### src/rtl/mandelbrot_pkg.sv
// ============================================================================
// Module : mandelbrot_pkg
// Brief  : Shared widths, reader FSM states and helpers for the result reader.
// Rev    : 1.0 - initial release
// ============================================================================
`default_nettype none

package mandelbrot_pkg;

   localparam int NIBBLE_W = 4;
   localparam int SEL_W    = 2;

   typedef enum logic [1:0] {
      IDLE = 2'd0,
      SEL  = 2'd1,
      PUSH = 2'd2
   } reader_state_t;

   function automatic int nibbles(input int ctrwidth);
      return (ctrwidth + NIBBLE_W - 1) / NIBBLE_W;
   endfunction

endpackage

`default_nettype wire

### src/rtl/mandelbrot_ctr_reader_fifo.sv
// ============================================================================
// Module : pixel_fifo
// Brief  : Synchronous FIFO with a registered head; writes show up one cycle later.
// Rev    : 1.0 - initial release
// ============================================================================
`default_nettype none

module pixel_fifo #(
   parameter int WIDTH = 14,
   parameter int DEPTH = 2
) (
   input  logic             clk,
   input  logic             reset,
   input  logic             push_i,
   input  logic [WIDTH-1:0] data_i,
   output logic             accept_o,
   output logic             valid_o,
   input  logic             ready_i,
   output logic [WIDTH-1:0] data_o
);

   localparam int AW = (DEPTH > 1) ? $clog2(DEPTH) : 1;
   localparam int CW = AW + 1;

   logic [WIDTH-1:0] mem_q [DEPTH];
   logic [AW-1:0]    wptr_q, wptr_d, rptr_q, rptr_d;
   logic [CW-1:0]    count_q, count_d;
   logic             valid_q, valid_d;
   logic [WIDTH-1:0] head_q, head_d;
   logic             full, pop, wr;

   assign full     = (count_q == CW'(DEPTH));
   assign pop      = valid_q & ready_i;
   assign accept_o = ~full | pop;
   assign wr       = push_i & accept_o;
   assign valid_o  = valid_q;
   assign data_o   = head_q;

   // Head is refilled only from entries that were already stored, so a push
   // into an empty queue is not bypassed to the outputs.
   always_comb begin
      wptr_d  = wptr_q + AW'(wr);
      rptr_d  = rptr_q + AW'(pop);
      count_d = count_q + CW'(wr) - CW'(pop);
      valid_d = (count_q - CW'(pop)) != '0;
      head_d  = valid_d ? mem_q[rptr_d] : head_q;
   end

   always_ff @(posedge clk) begin
      if (wr) begin
         mem_q[wptr_q] <= data_i;
      end
   end

   always_ff @(posedge clk) begin
      if (reset) begin
         wptr_q  <= '0;
         rptr_q  <= '0;
         count_q <= '0;
         valid_q <= 1'b0;
         head_q  <= '0;
      end else begin
         wptr_q  <= wptr_d;
         rptr_q  <= rptr_d;
         count_q <= count_d;
         valid_q <= valid_d;
         head_q  <= head_d;
      end
   end

endmodule

`default_nettype wire

### src/rtl/mandelbrot_ctr_reader.sv
// ============================================================================
// Module : mandelbrot_ctr_reader
// Brief  : Reassembles nibble-muxed iteration counts, tags them with (x,y,last)
//          and queues them behind a valid/ready stream.
// Rev    : 1.0 - initial release
// ============================================================================
`default_nettype none

module mandelbrot_ctr_reader
   import mandelbrot_pkg::*;
#(
   parameter  int CTRWIDTH   = 7,
   parameter  int SETTLE     = 2,
   parameter  int IMG_W      = 80,
   parameter  int IMG_H      = 60,
   parameter  int FIFO_DEPTH = 2,
   localparam int XW         = $clog2(IMG_W),
   localparam int YW         = $clog2(IMG_H)
) (
   input  logic                clk,
   input  logic                reset,
   input  logic [3:0]          ctr_nibble,
   input  logic                new_ctr,
   output logic [SEL_W-1:0]    ctr_select,
   output logic                pix_valid,
   input  logic                pix_ready,
   output logic [CTRWIDTH-1:0] pix_ctr,
   output logic [XW-1:0]       pix_x,
   output logic [YW-1:0]       pix_y,
   output logic                pix_last,
   output logic                busy,
   output logic                overrun,
   input  logic                clr_overrun
);

   localparam int NIBBLES = nibbles(CTRWIDTH);
   localparam int SW      = $clog2(SETTLE + 1);
   localparam int FW      = CTRWIDTH + XW + YW + 1;

   reader_state_t       state_q, state_d;
   logic                new_q, prev_q;
   logic [SEL_W-1:0]    k_q, k_d;
   logic [SW-1:0]       settle_q, settle_d;
   logic [CTRWIDTH-1:0] asm_q, asm_d;
   logic [XW-1:0]       x_q, x_d;
   logic [YW-1:0]       y_q, y_d;
   logic                overrun_q, overrun_d;
   logic                edge_det, push, accept, x_end, y_end;
   logic [FW-1:0]       fifo_out;

   assign edge_det   = new_q & ~prev_q;
   assign x_end      = (x_q == XW'(IMG_W - 1));
   assign y_end      = (y_q == YW'(IMG_H - 1));
   assign ctr_select = k_q;
   assign busy       = (state_q != IDLE);
   assign overrun    = overrun_q;

   always_comb begin
      state_d   = state_q;
      k_d       = k_q;
      settle_d  = settle_q;
      asm_d     = asm_q;
      x_d       = x_q;
      y_d       = y_q;
      overrun_d = overrun_q;
      push      = 1'b0;

      unique case (state_q)
         IDLE: begin
            if (edge_det) begin
               state_d  = SEL;
               k_d      = '0;
               settle_d = SW'(SETTLE);
            end
         end
         SEL: begin
            if (settle_q != '0) begin
               settle_d = settle_q - SW'(1);
            end else begin
               // Bits of the top nibble beyond CTRWIDTH simply have no home.
               for (int b = 0; b < CTRWIDTH; b++) begin
                  if (b / NIBBLE_W == int'(k_q)) begin
                     asm_d[b] = ctr_nibble[b % NIBBLE_W];
                  end
               end
               if (k_q == SEL_W'(NIBBLES - 1)) begin
                  state_d = PUSH;
               end else begin
                  k_d      = k_q + SEL_W'(1);
                  settle_d = SW'(SETTLE);
               end
            end
         end
         PUSH: begin
            if (accept) begin
               push    = 1'b1;
               k_d     = '0;
               state_d = IDLE;
               if (x_end) begin
                  x_d = '0;
                  y_d = y_end ? '0 : y_q + YW'(1);
               end else begin
                  x_d = x_q + XW'(1);
               end
            end
         end
         default: begin
            state_d = IDLE;
            k_d     = '0;
         end
      endcase

      if (edge_det && state_q != IDLE) begin
         overrun_d = 1'b1;
      end else if (clr_overrun) begin
         overrun_d = 1'b0;
      end
   end

   always_ff @(posedge clk) begin
      if (reset) begin
         state_q   <= IDLE;
         new_q     <= 1'b0;
         prev_q    <= 1'b0;
         k_q       <= '0;
         settle_q  <= '0;
         asm_q     <= '0;
         x_q       <= '0;
         y_q       <= '0;
         overrun_q <= 1'b0;
      end else begin
         state_q   <= state_d;
         new_q     <= new_ctr;
         prev_q    <= new_q;
         k_q       <= k_d;
         settle_q  <= settle_d;
         asm_q     <= asm_d;
         x_q       <= x_d;
         y_q       <= y_d;
         overrun_q <= overrun_d;
      end
   end

   pixel_fifo #(
      .WIDTH (FW),
      .DEPTH (FIFO_DEPTH)
   ) u_fifo (
      .clk      (clk),
      .reset    (reset),
      .push_i   (push),
      .data_i   ({asm_q, x_q, y_q, x_end & y_end}),
      .accept_o (accept),
      .valid_o  (pix_valid),
      .ready_i  (pix_ready),
      .data_o   (fifo_out)
   );

   assign {pix_ctr, pix_x, pix_y, pix_last} = fifo_out;

endmodule

`default_nettype wire
### config.mk
export PLATFORM = ihp-sg13g2
export DESIGN_NAME = mandelbrot_ctr_reader
export DESIGN_NICKNAME = d
export VERILOG_FILES = /design/src/rtl/mandelbrot_pkg.sv /design/src/rtl/mandelbrot_ctr_reader_fifo.sv /design/src/rtl/mandelbrot_ctr_reader.sv
export SDC_FILE = /design/constraint.sdc
export NUM_CORES = 1
export LEC_CHECK = 0
export CORE_MARGIN = 20
export CORE_UTILIZATION = 60
export CTS_BUF_LIST = sg13g2_buf_16
export DETAILED_ROUTE_END_ITERATION = 10
export DONT_BUFFER_PORTS = 1
export GPL_ROUTABILITY_DRIVEN = 0
export PLACE_DENSITY = 0.8
export SYNTH_ARGS = -nofsm -noshare
export SYNTH_HDL_FRONTEND = slang
export SYNTH_HIERARCHICAL = 1
export SYNTH_SLANG_ARGS = --single-unit
### constraint.sdc
create_clock -name clk -period 2.8 [get_ports clk]
set_input_delay 0.28 -clock clk [delete_from_list [all_inputs] [get_ports clk]]
set_output_delay 0.28 -clock clk [all_outputs]
set_load 0.005 [all_outputs]
==> impl_metrics.json, run 1 <==
{
  "critPathMaxStageDelay_ns": 0.30,
  "top_layer": "Metal4",
  "criticalPathCategory": "register to register",
  "cts_made_buffers": 17,
  "wl_metal2_um": 6400,
  "critical_path.max_fanout": 8,
  "numPortBuffers": 0,
  "antenna_found_initial": 0,
  "internal_power_uw": 2810,
  "powerDensity_nw_per_um2": 343,
  "hold_class": "primary input to register",
  "cts_tree": "done",
  "r2r-start": "u_fifo/valid_o",
  "drt-pass1-iter-count": 4,
  "post_drt_wl_per_cell_um": 23.0,
  "io-pin-count": 35,
  "yosysSeqAreaShare": 0.584,
  "syn_avg_cell_area_sq_um": 20.6,
  "finClkSkew_ns": 0.00999,
  "cap_violations": 0,
  "cts_max_path_buffers": 2,
  "htreeDepth": 4,
  "die_y_um": 156,
  "status": "finished with violations",
  "final_cell_mix": "dfrbpq_1 (97), tiehi (97), mux2_1 (65), inv_1 (49), nor3_1 (27)",
  "p_leak_uw": 0.289,
  "slew_headroom": 0.813,
  "violations": "max-fanout violations",
  "power.share.clock": 0.400,
  "drv_fanout": 1,
  "total_power_uw": 3280,
  "drc_errors": 0,
  "wl_metal3_um": 5120,
  "first_global_vias": 3091,
  "worstHoldStart": "reset",
  "num_vias": 2892,
  "cts_resized": 0,
  "fp.dieW_um": 156,
  "critical_path_required_ns": 2.89,
  "slowest_stage": "nor2_1",
  "area_growth_pct": 17.5,
  "core-area_sq_um": 13200,
  "worst_pin_slew_ns": 0.470,
  "worst_setup_path_start_kind": "register",
  "grt_first_pass_wirelength_um": 19200,
  "ir_drop_v": 0.00340,
  "grt_max_degree": 60,
  "reg2reg_to": "u_fifo/mem_q[0][1]",
  "whs_path_depth": 1,
  "dieArea_sq_um": 24500,
  "timing.hold.worst_endpoint": "asm_q[3]",
  "n_tap_cell": 0,
  "syn_inst": 394,
  "ys_ff_latch": 97,
  "dp_hpwl_um": 8390,
  "p_seq_frac": 0.581,
  "routed_wl_um": 11800,
  "swShare": 0.142,
  "timing.fmax_mhz": 533,
  "synth_cell_types": 36,
  "postCtsHoldBufs": 0,
  "viasPerCell": 5.62,
  "drive_above_1_share": 0.0466,
  "clock-sinks": 97,
  "clkLatencyLatePin_ns": 0.22,
  "p_comb_frac": 0.019,
  "grt_overflow": 0,
  "crit_arrival_ns": 1.97,
  "cp_cell_sequence": "nand2_1, nand2b_1, nand3b_1, inv_1, o21ai_1, nor2_1, buf_1, mux2_1",
  "period_minus_slack_ns": 1.88,
  "end_kind": "register",
  "track_usage": 0.0695,
  "clk_pin_slew_ns": 0.03,
  "r2r_setup_slack_ns": 0.92,
  "setup-tns-final_ns": 0,
  "yosysWarnings": 4,
  "antenna_left": 0,
  "postCtsSetupBuffers": 0,
  "p_switching_uw": 466,
  "final-setup-viol-count": 0,
  "start_util": 0.618,
  "syn-cell-area_sq_um": 8140,
  "drt-initial-drc-count": 136,
  "num_rows": 30,
  "final_max_slew_viol_count": 0,
  "rsz0062_at_grt": "no",
  "r2r_cells": 8,
  "fin_crit_sh": 0.670,
  "wl_metal4_um": 307,
  "hold_viol": 0,
  "fin_nets": 511,
  "antennaDiodeCount": 0,
  "cts_root_buffer": "buf_16"
}
[power groups by stage]
stage          clock (uW)  sequential (uW)  combinational, uW
2_1_floorplan           0             1920               60.7
3_3_place_gp            0             1920               56.9
3_5_place_dp            0             1920               58.8
4_1_cts              1320             1910               59.5
5_1_grt              1370             1910               70.6
6_report             1310             1910               62.2
[flip-flops by register name (all words and copies together) (netlist names), 2 cells and up]
register / flops
u_fifo/mem_q: 42
u_fifo/data_o: 21
asm_q: 7
x_q: 7
y_q: 6
ctr_select: 2
settle_q: 2
state_q: 2
u_fifo/count_q: 2
[worst max path at each step]
stage,cells past startpoint,from,to
5_1_grt,8,u_fifo/valid_o,u_fifo/mem_q[0][11]
4_1_cts,8,u_fifo/valid_o,u_fifo/mem_q[0][1]
2_1_floorplan,9,pix_ready,u_fifo/mem_q[0][11]
6_report,8,u_fifo/valid_o,u_fifo/mem_q[0][1]
3_5_place_dp,8,pix_ready,u_fifo/mem_q[0][1]
3_3_place_gp,8,pix_ready,u_fifo/mem_q[0][3]
[final cells by class]
class | instances | area (sq um)
Fill cell | 531 | 3610
Inverter | 34 | 185
Sequential cell | 97 | 4750
Tie cell | 97 | 704
Timing Repair Buffer | 14 | 102
Multi-Input combinational cell | 241 | 2960
Clock buffer | 17 | 771
Clock inverter | 15 | 81.6
[critical path: cells and delay by family (launching register included)]
kind	cells	cell delay (ns)
multiplexers	1	0.22
AO/OA/AOI/OAI	1	0.10
buffers and inverters	2	0.43
AND/OR/NAND/NOR	4	0.77
flip-flops	1	0.22
[stage by stage]
step / cells / util / cell area, sq um / setup slack [ns] / hold slack [ns]
global route: 515 / 0.726 / 9560 / 0.733 / 0.141
finish: 515 / 0.726 / 9560 / 0.925 / 0.129
floorplan: 489 / - / 8830 / 1.44 / 0.255
global placement: 483 / 0.661 / 8710 / 1.05 / 0.261
detailed placement: 483 / 0.661 / 8710 / 0.941 / 0.270
CTS: 515 / 0.726 / 9560 / 0.900 / 0.136
[cell usage after synthesis]
cell type	count	area share
a21o_1	25	0.039
a21oi_1	18	0.020
a221oi_1	2	0.0036
a22oi_1	3	0.0040
and2_1	1	0.0011
and2_2	1	0.0013
and3_1	1	0.0016
and4_1	1	0.0018
buf_1	7	0.0062
buf_2	7	0.0078
buf_4	2	0.0036
buf_8	2	0.0058
dfrbpq_1	97	0.58
dlygate4sd1_1	1	0.0018
dlygate4sd2_1	1	0.0018
inv_1	34	0.023
mux2_1	65	0.14
mux2_2	2	0.0049
nand2_1	10	0.0089
nand2b_1	11	0.012
nand3_1	5	0.0056
nand3b_1	3	0.0047
nand4_1	5	0.0067
nor2_1	21	0.019
nor2b_1	14	0.016
nor2b_2	1	0.0016
nor3_1	27	0.030
nor4_1	3	0.0040
nor4_2	2	0.0054
o21ai_1	8	0.0089
or2_1	2	0.0022
or2_2	1	0.0013
or4_1	1	0.0018
tiehi	2	0.0018
xnor2_1	5	0.0089
xor2_1	3	0.0054
[routing by layer]
layer | global-route usage | vias to the layer above
Metal4 | 0.00152 | 0
Metal1 | - | 1559
Metal3 | 0.109 | 50
Metal2 | 0.176 | 1283
Metal5 | 0 | -
[kinds of logic (layout without fill, tap and decap cells)]
logic type | Yosys count | in the layout | synth area share
and+or+nand+nor | 110 | 110 | 0.125
AOI/OAI and AO/OA | 56 | 56 | 0.0756
other | 2 | 97 | 0.00178
buffers and inverters | 54 | 80 | 0.0497
DFF | 97 | 97 | 0.584
xor gates and xnor gates | 8 | 8 | 0.0143
muxes | 67 | 67 | 0.150
Note: power is estimated with default switching activity, not from simulation.
==> inputs of run 2 (changes only) <==
Clock period 2.8 ns to 1.95 ns, I/O delays scaled along.
==> run 2 against run 1 <==
The run still ends with max-fanout violations unresolved. Routed wire length grew 0.65%. Clock-buffer cell count is the same. Via count shrank 1.2%. Critical path depth shrank 1. Maximum frequency grew 15%. Combinational power grew 44%. Sequential cell count is the same. Sequential share of layout area shrank 0.22 points. First-iteration DRC count shrank 30%. Critical endpoint is now u_fifo/mem_q[1][11]. Highest routed layer unchanged.
==> impl_metrics.json, run 2 (synthesis gave the netlist of run 1 again) <==
{
  "status": "finished with violations",
  "violations": "max-fanout violations",
  "ir_drop_v": 0.0263,
  "internal_power_uw": 4040,
  "first_global_vias": 3065,
  "timing.fmax_mhz": 616,
  "clock-sinks": 97,
  "cts_made_buffers": 17,
  "reg2reg_to": "u_fifo/mem_q[1][11]",
  "wl_metal3_um": 5180,
  "critical_path_required_ns": 2.04,
  "swShare": 0.139,
  "cts_tree": "done",
  "clkLatencyLatePin_ns": 0.22,
  "drive_above_1_share": 0.0598,
  "drt-pass1-iter-count": 4,
  "wl_metal2_um": 6600,
  "num_vias": 2858,
  "dp.cells": 486,
  "r2r_cells": 7,
  "slowest_stage": "nand3_1",
  "worst_pin_slew_ns": 0.411,
  "drc_errors": 0,
  "p_seq_frac": 0.584,
  "largest_register_ffs": 42,
  "antenna_left": 0,
  "cts_max_path_buffers": 2,
  "fin_crit_sh": 0.833,
  "dieArea_sq_um": 24500,
  "n_tap_cell": 0,
  "post_drt_wl_per_cell_um": 23.0,
  "p_leak_uw": 0.285,
  "power.share.clock": 0.397,
  "clk_pin_slew_ns": 0.02,
  "grt_max_degree": 60,
  "htreeDepth": 4,
  "drv_fanout": 1,
  "crit_arrival_ns": 1.72,
  "critical_path.max_fanout": 7,
  "cap_violations": 0,
  "fp.dieW_um": 156,
  "routed_wl_um": 11900,
  "hold_class": "primary input to register",
  "antenna_found_initial": 0,
  "fin_cells": 518,
  "r2r-start": "u_fifo/count_q[0]",
  "dp_hpwl_um": 8740,
  "viasPerCell": 5.52,
  "r2r_setup_slack_ns": 0.33,
  "area_growth_pct": 18.0,
  "start_util": 0.618,
  "setup-tns-final_ns": 0,
  "fin_area_sq_um": 9600,
  "end_kind": "register",
  "slew_headroom": 0.836,
  "final_max_slew_viol_count": 0,
  "criticalPathCategory": "register to register",
  "period_minus_slack_ns": 1.62,
  "final_cell_mix": "dfrbpq_1 (97), tiehi (97), mux2_1 (65), inv_1 (49), nor3_1 (27)",
  "p_switching_uw": 650,
  "grt_overflow": 0,
  "grt_first_pass_wirelength_um": 19400,
  "antennaDiodeCount": 0,
  "critPathMostFrequentCell": "nand2b_1",
  "p_comb_frac": 0.019,
  "numPortBuffers": 0,
  "drt-initial-drc-count": 95,
  "core-area_sq_um": 13200,
  "final-setup-viol-count": 0,
  "worstHoldStart": "reset",
  "worst_setup_path_start_kind": "register",
  "rsz0062_at_grt": "no",
  "wl_metal4_um": 126,
  "track_usage": 0.0710,
  "finClkSkew_ns": 0.00745,
  "io-pin-count": 35,
  "fin_nets": 514,
  "cts_root_buffer": "buf_16",
  "regMostFlops": "u_fifo/mem_q",
  "cp_cell_sequence": "nand2b_1, nand2b_1, nand3b_1, inv_1, nand3_1, buf_2, mux2_1",
  "critPathMaxStageDelay_ns": 0.34,
  "num_rows": 30,
  "die_y_um": 156,
  "total_power_uw": 4690,
  "dpl_cell_area_sq_um": 8750,
  "powerDensity_nw_per_um2": 488,
  "whs_path_depth": 1,
  "timing.hold.worst_endpoint": "asm_q[3]",
  "holdWs_ns": 0.0392,
  "hold_viol": 0
}
run 2: how the worst max path moves through the flow:
stage / slack (ns) / from / cells past startpoint / end
finish: 0.33 / u_fifo/count_q[0] / 7 / u_fifo/mem_q[1][11]
floorplan: 0.63 / u_fifo/count_q[0] / 9 / u_fifo/mem_q[0][11]
CTS: 0.18 / u_fifo/count_q[0] / 8 / u_fifo/mem_q[0][16]
global placement: 0.31 / u_fifo/valid_o / 8 / u_fifo/mem_q[0][15]
global route: 0.15 / u_fifo/valid_o / 7 / u_fifo/mem_q[1][2]
detailed placement: 0.20 / u_fifo/count_q[0] / 8 / u_fifo/mem_q[0][16]
run 2: timing repair:
action | 4_1_cts | 5_1_grt
setup endpoints to repair | 0 | 12
setup buffers | 0 | 0
gates resized for setup | 0 | 1
hold buffers | 0 | 0
endpoints found under the hold margin | 0 | 0
run 2: worst max-delay path, delay by kind of cell (launching register included):
| kind | cells | cell delay [ns] |
|---|---|---|
| flops | 1 | 0.24 |
| buf+inv | 2 | 0.35 |
| simple gates | 4 | 0.74 |
| mux | 1 | 0.15 |
run 2: stage by stage:
step | worst slack (ns) | utilization
global placement | 0.307 | 0.664
detailed placement | 0.203 | 0.664
global route | 0.149 | 0.729
CTS | 0.178 | 0.729
finish | 0.326 | 0.729
floorplan | 0.627 | -
run 2: final cells by class:
cell class	instances	area [sq um]
repair buffers	17	140
clock inverters	15	81.6
flip-flops and latches	97	4750
multi-input cells	241	2970
clock buffers	17	771
inverters	34	185
fillers	549	3570
tie cells	97	704
run 2: power by group through the flow:
stage / logic [uW] / clock network [uW] / registers, uW
final: 89.3 / 1860 / 2740
after global routing: 101 / 1970 / 2740
after CTS: 85.8 / 1890 / 2740
after detailed placement: 85.3 / 0 / 2760
after global placement: 82.4 / 0 / 2760
after floorplan: 87.1 / 0 / 2750
run 2: metal layers:
layer	part of all wire	GRT usage
Metal2	0.55	0.180
Metal4	0.011	0.00114
Metal5	0	0
Metal3	0.44	0.111
==> inputs of run 3 (changes only) <==
Settings changed: ABC_AREA set to 1.
Clock period 1.95 ns to 1.6 ns, I/O delays scaled along.
==> run 3 against run 2 <==
The run still ends with max-fanout violations unresolved. Routed wire length up 3.9%. First-iteration DRC count up 63%. Critical path type unchanged. Largest power group unchanged. Critical endpoint is now u_fifo/data_o[16]. Worst hold slack worse by 0.030 ns. Clock skew down 0.0014 ns. Core utilization up 2.9 points. Non-clock buffer count up 17. Power up 24%. Final cell count up 19%. Synthesized area down 2.1%. Synthesized cell count up 21%.
==> impl_metrics.json, run 3 <==
{
  "viasPerCell": 5.36,
  "routed_wl_um": 12400,
  "wl_metal4_um": 388,
  "ir_drop_v": 0.00532,
  "grt_overflow": 0,
  "core-area_sq_um": 12600,
  "fin_crit_sh": 0.825,
  "worst_setup_path_start_kind": "register",
  "crit_arrival_ns": 1.40,
  "syn-cell-area_sq_um": 7970,
  "wl_metal3_um": 5340,
  "grt_util_metal4": 0,
  "grt_first_pass_wirelength_um": 20400,
  "postCtsSetupBuffers": 0,
  "track_usage": 0.0735,
  "num_vias": 3288,
  "drv_fanout": 1,
  "clk_pin_slew_ns": 0.02,
  "rsz0062_at_grt": "no",
  "grt_max_degree": 17,
  "syn_inst": 477,
  "syn_avg_cell_area_sq_um": 16.7,
  "numPortBuffers": 0,
  "hold_viol": 0,
  "antenna_left": 0,
  "synthTopCellsByCount": "dfrbpq_1 (97), o21ai_1 (96), nand2_1 (69), inv_1 (49), nand3_1 (35)",
  "regMostFlops": "u_fifo/mem_q",
  "cts_made_buffers": 17,
  "antennaDiodeCount": 0,
  "holdWs_ns": 0.00954,
  "htreeDepth": 4,
  "powerDensity_nw_per_um2": 612,
  "clkLatencyLatePin_ns": 0.21,
  "slowest_stage": "nand2_1",
  "postCtsHoldBufs": 3,
  "crit_family": "simple AND/OR/NAND/NOR gates",
  "area_growth_pct": 19.6,
  "largest_register_ffs": 42,
  "ys_ff_latch": 97,
  "n_tap_cell": 0,
  "synth.most_common_cell": "dfrbpq_1",
  "critical_path_required_ns": 1.68,
  "num_rows": 29,
  "netlist.area_leader.share": 0.597,
  "criticalPathCategory": "register to register",
  "cp_cell_sequence": "nand2_2, buf_1, xnor2_1, nand2_1, nand2_1, buf_1, o21ai_1",
  "dieArea_sq_um": 24100,
  "drt-initial-drc-count": 155,
  "final_util": 0.758,
  "cts_max_path_buffers": 2,
  "start_util": 0.633,
  "critical_path.max_fanout": 8,
  "final_cell_mix": "dfrbpq_1 (97), tiehi (97), o21ai_1 (96), nand2_1 (69), inv_1 (64)",
  "use_metal3": 0.115,
  "drt-pass1-iter-count": 4,
  "synth_top_area_cell": "dfrbpq_1",
  "cts_resized": 0,
  "hold_class": "primary input to register",
  "worst_pin_slew_ns": 0.325,
  "synth_area_leaders": "dfrbpq_1 (60%), o21ai_1 (11%), nand2_1 (6.3%)",
  "yosysSeqAreaShare": 0.597,
  "cts_tree": "done",
  "final_max_slew_viol_count": 0,
  "status": "finished with violations",
  "first_global_vias": 3338,
  "critPathBufInv": 2,
  "post_drt_wl_per_cell_um": 20.1,
  "drive_above_1_share": 0.0423,
  "period_minus_slack_ns": 1.32,
  "yosysWarnings": 4,
  "violations": "max-fanout violations",
  "timing.fmax_mhz": 757,
  "synthFlopType": "dfrbpq_1",
  "fin_nets": 610,
  "slew_headroom": 0.870,
  "final-setup-viol-count": 0,
  "dp_hpwl_um": 9050,
  "synth_cell_types": 28,
  "total_power_uw": 5830,
  "fp.dieW_um": 155,
  "p_leak_uw": 0.250,
  "wl_metal2_um": 6630,
  "io-pin-count": 35,
  "cap_violations": 0,
  "grt-busiest-layer": "Metal2",
  "antenna_found_initial": 0,
  "cts_root_buffer": "buf_16",
  "finClkSkew_ns": 0.00608,
  "clock-sinks": 97,
  "die_y_um": 155,
  "critPathMaxStageDelay_ns": 0.28,
  "setup-tns-final_ns": 0,
  "end_kind": "register",
  "use_metal2": 0.188,
  "drc_errors": 0
}
## run 3: changes by cell type after synthesis, sizes merged, moves of 3 or more
cell / change
a21o: -25
buf: +6
inv: +18
mux2: -67
nand2: +62
nand2b: +14
nand3: +30
nand4: -3
nor2b: -8
nor3: -17
nor4: -4
o21ai: +88
## run 3: cell type report
| type | count | area, sq um |
|---|---|---|
| clock inverter | 15 | 81.6 |
| multi-input combinational | 302 | 2650 |
| clock buffer | 17 | 771 |
| inverter | 52 | 296 |
| sequential | 97 | 4750 |
| tie | 97 | 704 |
| timing repair buffer | 34 | 276 |
| fill | 527 | 3050 |
## run 3: cells by family (layout without fill, tap and decap cells)
logic type	count (synthesis)	in the layout	synth area share
AOI/OAI and AO/OA	116	116	0.132
xor gates and xnor gates	8	8	0.0146
DFF	97	97	0.597
buffers and inverters	76	118	0.0690
other	2	97	0.00182
and+or+nand+nor	178	178	0.186
## run 3: report_power, final
part	internal, uW	switching [uW]	total [uW]
Clock	1560	715	2270
Combinational	54.1	128	182
Sequential	3360	20.5	3380
Total	4970	863	5830
## run 3: per-stage QoR
step / std cells / instance area [sq um] / setup WS (ns)
after floorplan: 572 / 8650 / 0.418
after global placement: 579 / 8630 / 0.328
after detailed placement: 579 / 8630 / 0.281
after CTS: 614 / 9530 / 0.269
after global routing: 614 / 9530 / 0.119
final: 614 / 9530 / 0.279
## run 3: layer usage
layer | vias up | share of wire
Metal4 | 2 | 0.031
Metal2 | 1433 | 0.54
Metal1 | 1804 | -
Metal5 | - | 0.00065
Metal3 | 49 | 0.43
## run 3: path summary, 6_finish.rpt
path / start / to / slack, ns / cells past startpoint
max: u_fifo/valid_o / u_fifo/data_o[16] / 0.28 / 7
min reg2reg: u_fifo/mem_q[1][13] / u_fifo/mem_q[1][13] / 0.29 / 2
max reg2reg: u_fifo/valid_o / u_fifo/data_o[16] / 0.28 / 7
min: reset / overrun / 0.01 / 1
